`config.mk`:
```
export PLATFORM = ihp-sg13g2
export DESIGN_NAME = alu_sequencer
export DESIGN_NICKNAME = d
export VERILOG_FILES = /design/src/rtl/alu_sequencer.sv
export SDC_FILE = /design/constraint.sdc
export NUM_CORES = 1
export LEC_CHECK = 0
export BUFFER_PORTS_ARGS = -buffer_cell sg13g2_buf_2
export CAP_MARGIN = 40
export CORE_UTILIZATION = 48
export DETAILED_ROUTE_END_ITERATION = 6
export GPL_ROUTABILITY_DRIVEN = 0
export PLACE_DENSITY = 0.77
export SETUP_SLACK_MARGIN = 0.4
export SYNTH_ARGS = -nofsm -noshare
export SYNTH_HDL_FRONTEND = slang
export SYNTH_SLANG_ARGS = --single-unit
export TNS_END_PERCENT = 20
```
`constraint.sdc`:
```
create_clock -name clock -period 0.9 [get_ports clock]
set_input_delay 0.18 -clock clock [delete_from_list [all_inputs] [get_ports clock]]
set_output_delay 0.18 -clock clock [all_outputs]
set_load 0.005 [all_outputs]
```
`src/rtl/alu_sequencer.sv`:
```
// alu_sequencer
// Multi-cycle control sequencer for the ALU register-transfer instructions.
// It accepts one decoded instruction on a start handshake, then steps the
// shared-bus datapath through operand fetch into Y, ALU execute into Z, and
// writeback of Z to the register file (or to LO/HI for multiply/divide).
// At most one instruction is in flight; start is only honoured in IDLE.
//
// Ports:
//   clock         system clock, rising edge
//   clear         synchronous active-low reset
//   start         request to execute (accepted only in IDLE)
//   opcode        ALU opcode of the instruction
//   ra/rb/rc      destination / source 1 / source 2 register fields
//   busy          high in every state except IDLE
//   done          one-cycle completion pulse
//   illegal       qualifies done: opcode was above OP_MAX
//   rf_read_sel   register driven onto the bus (0 when rf_read_en low)
//   rf_read_en    register-file bus drive enable
//   y_load        load Y from the bus
//   alu_opcode    opcode presented to the ALU (last accepted opcode)
//   z_load        load Z from the ALU result
//   z_lo_out      drive Z[31:0] onto the bus
//   z_hi_out      drive Z[63:32] onto the bus
//   rf_write_sel  register-file write address (0 when rf_write_en low)
//   rf_write_en   register-file write strobe
//   lo_load       load LO from the bus
//   hi_load       load HI from the bus

module alu_sequencer #(
  parameter logic [4:0] OP_MUL = 5'd15,
  parameter logic [4:0] OP_DIV = 5'd16,
  parameter logic [4:0] OP_NEG = 5'd17,
  parameter logic [4:0] OP_NOT = 5'd18,
  parameter logic [4:0] OP_MAX = 5'd18
) (
  input  logic       clock,
  input  logic       clear,
  input  logic       start,
  input  logic [4:0] opcode,
  input  logic [3:0] ra,
  input  logic [3:0] rb,
  input  logic [3:0] rc,
  output logic       busy,
  output logic       done,
  output logic       illegal,
  output logic [3:0] rf_read_sel,
  output logic       rf_read_en,
  output logic       y_load,
  output logic [4:0] alu_opcode,
  output logic       z_load,
  output logic       z_lo_out,
  output logic       z_hi_out,
  output logic [3:0] rf_write_sel,
  output logic       rf_write_en,
  output logic       lo_load,
  output logic       hi_load
);

  typedef enum logic [2:0] {
    IDLE   = 3'd0,
    LOAD_Y = 3'd1,
    EXEC   = 3'd2,
    WB_LO  = 3'd3,
    WB_HI  = 3'd4,
    DONE   = 3'd5
  } state_t;

  state_t     state;
  state_t     state_next;
  logic [4:0] op_q;
  logic [3:0] ra_q;
  logic [3:0] rb_q;
  logic [3:0] rc_q;

  // Classification of the incoming opcode (used only for the IDLE branch).
  logic in_illegal;
  logic in_unary;

  // Classification of the latched opcode (drives everything after accept).
  logic q_illegal;
  logic q_unary;
  logic q_wide;

  assign in_illegal = (opcode > OP_MAX);
  assign in_unary   = (opcode == OP_NEG) || (opcode == OP_NOT);

  assign q_illegal  = (op_q > OP_MAX);
  assign q_unary    = (op_q == OP_NEG) || (op_q == OP_NOT);
  assign q_wide     = (op_q == OP_MUL) || (op_q == OP_DIV);

  // The ALU opcode is simply the latched opcode: it only moves on accept.
  assign alu_opcode = op_q;

  // State register and instruction latch. Fields are captured only on the
  // accepting edge, so input changes in flight never reach the datapath.
  always_ff @(posedge clock) begin
    if (!clear) begin
      state <= IDLE;
      op_q  <= 5'd0;
      ra_q  <= 4'd0;
      rb_q  <= 4'd0;
      rc_q  <= 4'd0;
    end else begin
      state <= state_next;
      if (state == IDLE && start) begin
        op_q <= opcode;
        ra_q <= ra;
        rb_q <= rb;
        rc_q <= rc;
      end
    end
  end

  // Next-state logic.
  always_comb begin
    state_next = state;
    case (state)
      IDLE: begin
        if (start) begin
          if (in_illegal)    state_next = DONE;
          else if (in_unary) state_next = EXEC;
          else               state_next = LOAD_Y;
        end
      end
      LOAD_Y:  state_next = EXEC;
      EXEC:    state_next = WB_LO;
      WB_LO:   state_next = q_wide ? WB_HI : DONE;
      WB_HI:   state_next = DONE;
      DONE:    state_next = IDLE;
      default: state_next = IDLE;
    endcase
  end

  // Moore output decode. Exactly one bus driver per state at most:
  // rf_read_en in LOAD_Y/EXEC, z_lo_out in WB_LO, z_hi_out in WB_HI.
  always_comb begin
    busy         = (state != IDLE);
    done         = 1'b0;
    illegal      = 1'b0;
    rf_read_sel  = 4'd0;
    rf_read_en   = 1'b0;
    y_load       = 1'b0;
    z_load       = 1'b0;
    z_lo_out     = 1'b0;
    z_hi_out     = 1'b0;
    rf_write_sel = 4'd0;
    rf_write_en  = 1'b0;
    lo_load      = 1'b0;
    hi_load      = 1'b0;
    case (state)
      LOAD_Y: begin
        // Multiply/divide take their first operand from the ra field.
        rf_read_en  = 1'b1;
        y_load      = 1'b1;
        rf_read_sel = q_wide ? ra_q : rb_q;
      end
      EXEC: begin
        rf_read_en  = 1'b1;
        z_load      = 1'b1;
        rf_read_sel = (q_unary || q_wide) ? rb_q : rc_q;
      end
      WB_LO: begin
        z_lo_out = 1'b1;
        if (q_wide) begin
          lo_load = 1'b1;
        end else begin
          rf_write_en  = 1'b1;
          rf_write_sel = ra_q;
        end
      end
      WB_HI: begin
        z_hi_out = 1'b1;
        hi_load  = 1'b1;
      end
      DONE: begin
        done    = 1'b1;
        illegal = q_illegal;
      end
      default: ;
    endcase
  end

endmodule

```
==> results of run 1 <==
## synthesized netlist by cell type (all sizes together)
master	count	share of area, %
a21o	1	0.53
a21oi	5	1.9
a22oi	1	0.45
and2	22	8.3
and3	4	2.1
and4	1	0.60
buf	10	6.3
dfrbpq	20	41
inv	12	2.7
mux2	17	13
nand2	5	1.5
nand2b	2	0.75
nand3	4	1.5
nand4	13	5.9
nor2	10	3.0
nor2b	1	0.38
nor3	9	3.4
nor4	1	0.45
o21ai	9	3.4
or2	3	1.2
or3	1	0.53
tiehi	1	0.30
xor2	1	0.60
## state kept, by name, indices dropped and copies added (netlist names)
signal and count:
ra_q 4, alu_opcode 5, state 3, rc_q 4
rb_q 4
## where the power goes
part / internal [mW] / switching [mW] / total (mW)
logic: 0.411 / 0.305 / 0.716
clock network: 0.229 / 0.202 / 0.431
registers: 1.34 / 0.0611 / 1.40
## layout make-up
type                    count  area [um2]  share of cell area, %
tie cells                  20         145                   4.34
flip-flops and latches     20         992                   29.7
clock buffers               7        87.1                   2.61
repair buffers             84         800                   23.9
multi-input cells         110        1250                   37.5
inverters                  12        65.3                   1.95
## final timing paths
path	from	end	slack, ns	cells after the start
setup reg to reg	state[2]$_SDFFE_PN0P_	rc_q[3]$_SDFFE_PN0P_	-0.14	5
hold reg to reg	rc_q[1]$_SDFFE_PN0P_	rc_q[1]$_SDFFE_PN0P_	0.40	2
hold / removal	clear	ra_q[0]$_SDFFE_PN0P_	0.19	2
setup / recovery	alu_opcode[3]$_SDFFE_PN0P_	rf_read_sel[0]	-0.33	6
## timing repair
item	in CTS	in global routing
setup buffers	5	1
setup endpoints to repair	44	44
hold endpoints to repair	0	0
cloned	0	0
pin swaps	14	12
resized for setup	17	11
## cell families (layout without fill, tap and decap cells)
| group | count (synthesis) | count (layout) | synth area share [%] |
|---|---|---|---|
| flops | 20 | 20 | 40.8 |
| other cells | 1 | 20 | 0.302 |
| simple gates | 76 | 76 | 29.7 |
| buf+inv | 22 | 103 | 9.06 |
| compound gates | 16 | 16 | 6.26 |
| mux | 17 | 17 | 13.4 |
| xor+xnor | 1 | 1 | 0.604 |
## critical path, delay by kind of cell (launching register included)
family,cells,cell delay (ns)
DFF,1,0.20
and+or+nand+nor,4,0.42
buffers and inverters,2,0.24
## through the flow
step           hold WS (ns)  setup WS (ns)  instance area [um2]
2_1_floorplan         0.303        -0.0901                 2580
3_3_place_gp          0.384         -0.153                 3090
3_5_place_dp          0.382         -0.186                 3090
4_1_cts               0.196         -0.319                 3270
5_1_grt               0.186         -0.412                 3340
6_report              0.193         -0.332                 3340
## per-layer routing
layer / up-vias / wire length [um] / part of all wire (%) / global-route usage [%]
Metal3: 44 / 2210 / 40 / 10.4
Metal5: - / 0 / 0 / 0
Metal2: 592 / 3090 / 56 / 19.2
Metal1: 718 / - / - / -
Metal4: 0 / 205 / 3.7 / 0
==> impl_metrics.py, run 1 <==
metrics = {
    "detailed_routing": {
        "drt_first_pass_iters": 4,
        "drc_errors": 0,
        "post_drt_wl_per_cell_um": 21.7,
        "antenna_left": 0,
        "drt_iter0_markers": 142,
        "drt-total-wl_um": 5500,
        "avgViaCountPerCell": 5.35,
        "vias": 1354,
    },
    "layout": {
        "area_growth_pct": 39.0,
        "layout_common_cells": "buf_2 (50), buf_1 (26), and2_1 (22)",
        "layout_commonest_cell": "buf_2",
        "drive_above_1_share_pct": 36.4,
        "stdcell_count": 253,
        "finish.utilization_pct": 70.1,
        "diodes": 0,
        "nets": 273,
        "nFillCells": 259,
    },
    "grt": {
        "grt-ovfl-total": 0,
        "grt_pass1_wl_um": 8580,
        "track_usage_pct": 7.12,
        "antenna_found_initial": 0,
        "grt_start_max_net_pins": 9,
        "grt_pass1_vias": 1416,
    },
    "power_and_ir_drop": {
        "power_density_nw_per_um2": 764,
        "leakage_nw": 108,
        "ir_drop_mv": 9.26,
        "total_power_mw": 2.55,
    },
    "synthesis": {
        "ys_seq_area_share_pct": 40.8,
        "synth.avg_cell_area_um2": 15.7,
        "ys_ff_latch": 20,
        "yosysWarningCount": 1,
        "yosys.cell_types.count": 29,
        "synthCells": 153,
        "syn_area_um2": 2400,
    },
    "setup_path": {
        "crit_path_end_kind": "output port",
        "cp_data_arrival_time_ns": 1.05,
        "critPathLaunchType": "flop",
        "critPathSlowestCell": "dfrbpq_2",
        "crit_type": "reg -> out",
        "cpPeakStageDelay_ns": 0.20,
        "cp_common_cell": "nand4_1",
        "worstPathCellList": "nor2b_2 -> nand4_1 -> buf_4 -> nand4_1 -> nand4_1 -> buf_2",
        "path_max_fanout": 8,
        "critPathRequiredTime_ns": 0.72,
    },
    "clocking": {
        "clk_pin_slew_worst_paths_ns": 0.04,
        "cts.htree.levels": 2,
        "cts-root-buf": "buf_4",
        "cts_sinks": 20,
        "clk_latency_ns": 0.20,
        "cts-hold-fix-buffers": 0,
        "cts_buffer_depth": 2,
        "numCtsBuffers": 5,
        "cts_tree": "built",
    },
    "sta": {
        "fin_skew_ns": 0.00618,
        "hold_viol": 0,
        "worst_pin_slew_ns": 0.173,
        "setup_ws_ns": -0.332,
        "drv_fanout": 0,
        "rsz0062_at_grt": "true",
        "min_period_over_period_pct": 137,
        "fin_tns_setup_ns": -6.26,
        "maxSlewHeadroom_pct": 93.1,
        "slew_viol_final": 0,
        "finalSetupViolations": 37,
        "min_period_ns": 1.23,
        "fmax_mhz": 812,
    },
    "outcome": {
        "violations": "setup timing",
        "status": "finished with violations",
    },
    "job": {
        "maxCapViolCount": 0,
    },
    "placement": {
        "place_inst": 240,
        "hpwl_um": 4380,
        "io_buffers": 43,
    },
    "die": {
        "fp.dieH_um": 106,
        "initial_core_util_pct": 50.4,
        "core-area_um2": 4770,
        "die_area_um2": 11200,
        "n_tap_cell": 0,
        "die_x_um": 106,
        "rows": 18,
        "io_pins": 44,
    },
    "hold_path": {
        "min_path_type": "in -> reg",
    },
}
(Power assumes the default switching activity.)
==> run 2, diff against run 1 <==
--- a/config.mk
+++ b/config.mk
@@ -7,10 +7,11 @@
 export LEC_CHECK = 0
 export BUFFER_PORTS_ARGS = -buffer_cell sg13g2_buf_2
 export CAP_MARGIN = 40
-export CORE_UTILIZATION = 48
+export CORE_UTILIZATION = 49
+export CTS_BUF_LIST = sg13g2_buf_4
 export DETAILED_ROUTE_END_ITERATION = 6
 export GPL_ROUTABILITY_DRIVEN = 0
-export PLACE_DENSITY = 0.77
+export PLACE_DENSITY = 0.78
 export SETUP_SLACK_MARGIN = 0.4
 export SYNTH_ARGS = -nofsm -noshare
 export SYNTH_HDL_FRONTEND = slang
==> run 2 against run 1 <==
Compared with the run above:
- the run still ends with setup timing unresolved
- sequential share of layout area shrank 0.48 points
- final area increased by 1.5%
- fmax is 6.9% lower
- first-iteration DRC count shrank 4.9%
- wire length is 3.2% higher
- sequential cell count stayed put
- critical endpoint is now rf_read_sel[2]
==> impl_metrics.py, run 2 (synthesis gave the netlist of run 1 again) <==
metrics = {
    "detailed_routing": {
        "avgViaCountPerCell": 5.53,
        "drc_errors": 0,
        "drt_first_pass_iters": 4,
        "drt-total-wl_um": 5680,
        "post_drt_wl_per_cell_um": 22.1,
        "antenna_left": 0,
        "drt_iter0_markers": 135,
        "vias": 1420,
    },
    "die": {
        "n_tap_cell": 0,
        "die_x_um": 105,
        "die_area_um2": 11000,
        "fp.dieH_um": 105,
        "rows": 18,
        "core-area_um2": 4740,
        "io_pins": 44,
        "initial_core_util_pct": 50.8,
    },
    "setup_path": {
        "crit_path_end_kind": "output port",
        "critPathLaunchType": "flop",
        "critPathSlowestCell": "dfrbpq_2",
        "crit_family": "simple AND/OR/NAND/NOR gates",
        "r2r_cells": 5,
        "reg2reg_to": "alu_opcode[2]$_SDFFE_PN0P_",
        "cpPeakStageDelay_ns": 0.19,
        "reg2reg_from": "state[0]$_SDFFE_PN0P_",
        "ff2ff_setup_slack_ns": -0.11,
        "path_max_fanout": 8,
        "worst-path-buf-inv": 3,
        "cp_data_arrival_time_ns": 1.14,
        "critPathRequiredTime_ns": 0.72,
        "crit_type": "reg -> out",
        "worstPathCellList": "nor2b_2 -> buf_1 -> and4_1 -> buf_4 -> o21ai_1 -> nand4_1 -> buf_2",
    },
    "clocking": {
        "cts_tree": "built",
        "clk_latency_ns": 0.19,
        "numCtsBuffers": 5,
        "clk_pin_slew_worst_paths_ns": 0.04,
        "cts_buffer_depth": 2,
        "cts-root-buf": "buf_4",
        "cts.htree.levels": 2,
        "cts_sinks": 20,
    },
    "sta": {
        "drv_fanout": 0,
        "maxSlewHeadroom_pct": 93.5,
        "slew_viol_final": 0,
        "setup_ws_ns": -0.423,
        "min_period_ns": 1.32,
        "min_period_over_period_pct": 147,
        "rsz0062_at_grt": "true",
        "worst_pin_slew_ns": 0.162,
        "fmax_mhz": 756,
        "fin_tns_setup_ns": -5.97,
        "finalSetupViolations": 33,
        "fin_skew_ns": 0.00247,
        "hold_viol": 0,
    },
    "power_and_ir_drop": {
        "leakage_nw": 104,
        "power_density_nw_per_um2": 755,
        "pwr-share-comb_pct": 29.0,
        "pwr-share-clk_pct": 16.3,
        "seq_power_share_pct": 54.7,
        "ir_drop_mv": 6.66,
        "internal-power_mw": 1.98,
        "power.switching_mw": 0.580,
        "switching_share_pct": 22.7,
    },
    "layout": {
        "diodes": 0,
        "drive_above_1_share_pct": 37.0,
        "layout_commonest_cell": "buf_2",
        "area_growth_pct": 41.1,
        "largest_reg_flops": 5,
        "layout_common_cells": "buf_2 (53), buf_1 (24), and2_1 (22)",
        "nets": 277,
    },
    "grt": {
        "grt-ovfl-total": 0,
        "antenna_found_initial": 0,
        "track_usage_pct": 7.23,
        "grt_pass1_wl_um": 8600,
        "grt_start_max_net_pins": 9,
        "grt_pass1_vias": 1362,
    },
    "job": {
        "maxCapViolCount": 0,
    },
    "hold_path": {
        "min_path_cells": 2,
        "min_path_type": "in -> reg",
        "holdPathEnd": "ra_q[0]$_SDFFE_PN0P_",
        "hold_start": "clear",
    },
    "placement": {
        "io_buffers": 43,
        "preCtsSetupSlack_ns": -0.213,
        "hpwl_um": 4530,
    },
    "outcome": {
        "status": "finished with violations",
        "violations": "setup timing",
    },
}
[run 2: changes by cell type in the layout (fill, tap and decap cells not counted), moves of 2 or more]
| cell | previous run | this run |
|---|---|---|
| buf_1 | 26 | 24 |
| buf_2 | 50 | 53 |
| buf_8 | 3 | 5 |
| nor2_1 | 5 | 7 |
| nor2_2 | 5 | 3 |
[run 2: metal layers]
metal	vias up	global-route usage, %	routed length [um]
Metal5	-	0	5
Metal4	4	0.894	432
Metal3	74	9.82	2200
Metal2	612	19.6	3040
Metal1	730	-	-
[run 2: per-stage QoR]
step / std cells / hold WS, ns / area (um2) / utilization, % / power [mW]
final: 257 / 0.197 / 3390 / 71.6 / 2.56
after global routing: 257 / 0.198 / 3390 / 71.6 / 2.68
after CTS: 253 / 0.196 / 3320 / 70.2 / 2.54
after detailed placement: 241 / 0.384 / 3140 / 66.3 / 2.07
after global placement: 241 / 0.386 / 3140 / 66.3 / 2.04
after floorplan: 172 / 0.303 / 2580 / - / 1.85
[run 2: worst max-delay path by stage]
stage,start,endpoint,slack [ns],cells after the start
5_1_grt,alu_opcode[3]$_SDFFE_PN0P_,rf_read_sel[2],-0.48,6
2_1_floorplan,state[1]$_SDFFE_PN0P_,alu_opcode[4]$_SDFFE_PN0P_,-0.09,7
4_1_cts,alu_opcode[3]$_SDFFE_PN0P_,rf_read_sel[2],-0.39,6
3_5_place_dp,alu_opcode[3]$_SDFFE_PN0P_,rf_read_sel[2],-0.21,6
6_report,alu_opcode[3]$_SDFFE_PN0P_,rf_read_sel[2],-0.42,7
3_3_place_gp,state[2]$_SDFFE_PN0P_,alu_opcode[3]$_SDFFE_PN0P_,-0.11,5
[run 2: cell type report]
cell class	count	area, um2
fill	244	1340
multi-input combinational	110	1240
sequential	20	991
timing repair buffer	88	860
tie	20	145
clock buffer	5	72.6
inverter	12	67.1
clock inverter	2	10.9
[run 2: what timing repair did]
action                     4_1_cts  5_1_grt
gates resized for setup         16       10
setup endpoints to repair       44       44
pin swaps                       10        9
setup buffers                    5        4
hold buffers                     0        0
[run 2: worst register-to-register path: stages, from the launching register on]
cell,delay (ns)
dfrbpq_2,0.21
or3_1,0.16
or2_2,0.18
buf_4,0.12
mux2_2,0.15
and2_1,0.08
[run 2: power by group through the flow]
| stage | Clock [mW] | Sequential (mW) | Combinational, mW |
|---|---|---|---|
| 2_1_floorplan | 0 | 1.39 | 0.463 |
| 3_3_place_gp | 0 | 1.40 | 0.633 |
| 3_5_place_dp | 0 | 1.41 | 0.658 |
| 4_1_cts | 0.430 | 1.40 | 0.711 |
| 5_1_grt | 0.462 | 1.41 | 0.809 |
| 6_report | 0.417 | 1.40 | 0.742 |
==> run 3, diff against run 2 <==
--- a/config.mk
+++ b/config.mk
@@ -5,14 +5,17 @@
 export SDC_FILE = /design/constraint.sdc
 export NUM_CORES = 1
 export LEC_CHECK = 0
+export ABC_AREA = 1
 export BUFFER_PORTS_ARGS = -buffer_cell sg13g2_buf_2
 export CAP_MARGIN = 40
-export CORE_UTILIZATION = 49
+export CORE_MARGIN = 17
+export CORE_UTILIZATION = 47
 export CTS_BUF_LIST = sg13g2_buf_4
 export DETAILED_ROUTE_END_ITERATION = 6
 export GPL_ROUTABILITY_DRIVEN = 0
-export PLACE_DENSITY = 0.78
+export PLACE_DENSITY = 0.77
 export SETUP_SLACK_MARGIN = 0.4
+export SKIP_CTS_REPAIR_TIMING = 1
 export SYNTH_ARGS = -nofsm -noshare
 export SYNTH_HDL_FRONTEND = slang
 export SYNTH_SLANG_ARGS = --single-unit
==> run 3 against run 2 <==
Compared with the run above:
- the run still ends with setup timing unresolved
- highest routed layer is now Metal4
- clock power about the same
- largest cell class is now registers
- register-to-register slack improved by 0.05 ns
- largest power group unchanged
- critical path depth rose by 2
- worst setup slack better by 0.072 ns
==> impl_metrics.py, run 3 <==
metrics = {
    "grt": {
        "grt_pass1_vias": 1311,
        "grt_start_max_net_pins": 9,
        "track_usage_pct": 6.88,
        "grt_pass1_wl_um": 7730,
        "grt-ovfl-total": 0,
        "antenna_found_initial": 0,
    },
    "hold_path": {
        "hold_start": "ra[1]",
        "min_path_type": "in -> reg",
    },
    "synthesis": {
        "yosysMostFrequentCell": "nand2_1",
        "yosysTopAreaCell": "dfrbpq_1",
        "yosysWarningCount": 1,
        "syn_area_um2": 2130,
        "ys_ff_latch": 20,
        "synthCells": 161,
        "yosysTopAreaCellShare_pct": 46.1,
        "synthTopCellsByCount": "nand2_1 (25), inv_1 (23), dfrbpq_1 (20)",
        "yosys.cell_types.count": 22,
        "synth.avg_cell_area_um2": 13.2,
        "ys_seq_area_share_pct": 46.1,
        "synthTopCellsByArea": "dfrbpq_1 (46%), nand2_1 (8.5%), a21oi_1 (8.1%)",
        "synth_ff_type": "dfrbpq_1",
    },
    "setup_path": {
        "cp_data_arrival_time_ns": 1.07,
        "worstPathCellList": "nor2_2 -> nor2b_1 -> nor2_2 -> buf_8 -> nand2_2 -> nand2_2 -> nand3_1 -> nand2_1 -> buf_2",
        "crit_family": "simple AND/OR/NAND/NOR gates",
        "crit_type": "reg -> out",
        "crit_path_end_kind": "output port",
        "critPathLaunchType": "flop",
        "cp-startpoint": "alu_opcode[0]$_SDFFE_PN0P_",
        "worst-path-buf-inv": 2,
        "path_max_fanout": 8,
        "reg2reg_from": "alu_opcode[2]$_SDFFE_PN0P_",
        "critPathRequiredTime_ns": 0.72,
        "critPathSlowestCell": "dfrbpq_2",
        "cpPeakStageDelay_ns": 0.21,
    },
    "layout": {
        "layout_common_cells": "buf_2 (51), inv_1 (23), nand2_1 (21)",
        "layout_commonest_cell": "buf_2",
        "drive_above_1_share_pct": 34.1,
        "nFillCells": 242,
        "area_growth_pct": 41.3,
        "finish.utilization_pct": 70.1,
        "largest_reg_flops": 5,
        "diodes": 0,
        "nets": 274,
    },
    "die": {
        "rows": 17,
        "fp.dieH_um": 101,
        "initial_core_util_pct": 49.6,
        "n_tap_cell": 0,
        "core-area_um2": 4290,
        "io_pins": 44,
        "die_x_um": 101,
        "die_area_um2": 10300,
    },
    "sta": {
        "worst_pin_slew_ns": 0.207,
        "hold_viol": 0,
        "min_period_ns": 1.25,
        "rsz0062_at_grt": "true",
        "fin_skew_ns": 0.00436,
        "setup_ws_ns": -0.351,
        "fmax_mhz": 799,
        "drv_fanout": 0,
        "whs_ns": 0.187,
        "slew_viol_final": 0,
        "min_period_over_period_pct": 139,
        "maxSlewHeadroom_pct": 91.7,
        "finalSetupViolations": 19,
    },
    "power_and_ir_drop": {
        "pwr-share-comb_pct": 38.7,
        "switching_share_pct": 30.5,
        "internal-power_mw": 2.36,
        "pwr-share-clk_pct": 12.3,
        "leakage_nw": 94.7,
        "power.switching_mw": 1.04,
        "power_density_nw_per_um2": 1130,
        "ir_drop_mv": 12.1,
        "seq_power_share_pct": 49.0,
    },
    "placement": {
        "io_buffers": 43,
        "hpwl_um": 4050,
    },
    "detailed_routing": {
        "drt-total-wl_um": 4960,
        "drt_iter0_markers": 110,
        "post_drt_wl_per_cell_um": 19.5,
        "vias": 1304,
        "avgViaCountPerCell": 5.11,
        "drt_first_pass_iters": 4,
        "antenna_left": 0,
        "drc_errors": 0,
    },
    "clocking": {
        "cts_tree": "built",
        "cts-root-buf": "buf_4",
        "clk_latency_ns": 0.19,
        "cts.htree.levels": 2,
        "cts_buffer_depth": 2,
        "clk_pin_slew_worst_paths_ns": 0.04,
        "cts_sinks": 20,
        "numCtsBuffers": 5,
    },
    "job": {
        "maxCapViolCount": 0,
    },
    "outcome": {
        "status": "finished with violations",
        "violations": "setup timing",
    },
}
-- run 3: changes by cell type in the layout (fill, tap and decap cells not counted), moves of 12 or more --
cell / delta
nand4_1: -12
a21oi_1: +16
and2_1: -22
nand2_1: +16
-- run 3: layer usage --
layer | vias to the layer above | part of all wire (%) | global-route usage, % | wire length [um]
Metal3 | 38 | 42 | 10.3 | 2080
Metal5 | - | 0 | 0 | 0
Metal4 | 0 | 3.1 | 0 | 153
Metal1 | 696 | - | - | -
Metal2 | 570 | 55 | 18.3 | 2730
-- run 3: final cells by class --
class	count	area (um2)	share of cell area (%)
timing repair buffer	74	670	22.3
multi-input combinational	107	953	31.7
sequential	20	992	33.0
clock buffer	5	72.6	2.42
clock inverter	3	16.3	0.543
inverter	26	156	5.19
tie	20	145	4.83
-- run 3: worst register-to-register path: cells and delay by family, from the launching register on --
family                 cells  stage delay [ns]
buffers and inverters      2             0.19
DFF                        1             0.20
and+or+nand+nor            7             0.47
-- run 3: path summary, 6_finish.rpt --
path	end	slack, ns	cells after the start
setup / recovery	rf_read_sel[2]	-0.35	9
hold / removal	ra_q[1]$_SDFFE_PN0P_	0.19	3
setup reg to reg	state[0]$_SDFFE_PN0P_	-0.06	9
hold reg to reg	rc_q[0]$_SDFFE_PN0P_	0.30	2
-- run 3: metrics by stage --
step | TNS, ns | area (um2) | instances | setup WS (ns) | total power, mW
2_1_floorplan | 0 | 2280 | 180 | 0.0195 | 2.35
3_3_place_gp | -0.817 | 2840 | 245 | -0.120 | 2.82
6_report | -3.57 | 3000 | 255 | -0.351 | 3.40
5_1_grt | -5.77 | 3000 | 255 | -0.430 | 3.62
4_1_cts | -4.30 | 2930 | 253 | -0.408 | 3.31
3_5_place_dp | -1.26 | 2840 | 245 | -0.192 | 2.89
-- run 3: power groups by stage --
stage               clock network [mW]  registers (mW)  logic, mW
floorplan                            0            1.66      0.695
global placement                     0            1.66       1.16
detailed placement                   0            1.67       1.22
CTS                              0.430            1.66       1.23
global route                     0.470            1.69       1.46
finish                           0.417            1.67       1.32
-- run 3: cell families (layout without fill, tap and decap cells) --
logic type	Yosys count	after routing	share of synthesized area (%)
AOI/OAI and AO/OA	38	38	16.2
and+or+nand+nor	69	69	27.2
other	1	20	0.341
DFF	20	20	46.1
buffers and inverters	33	108	10.2
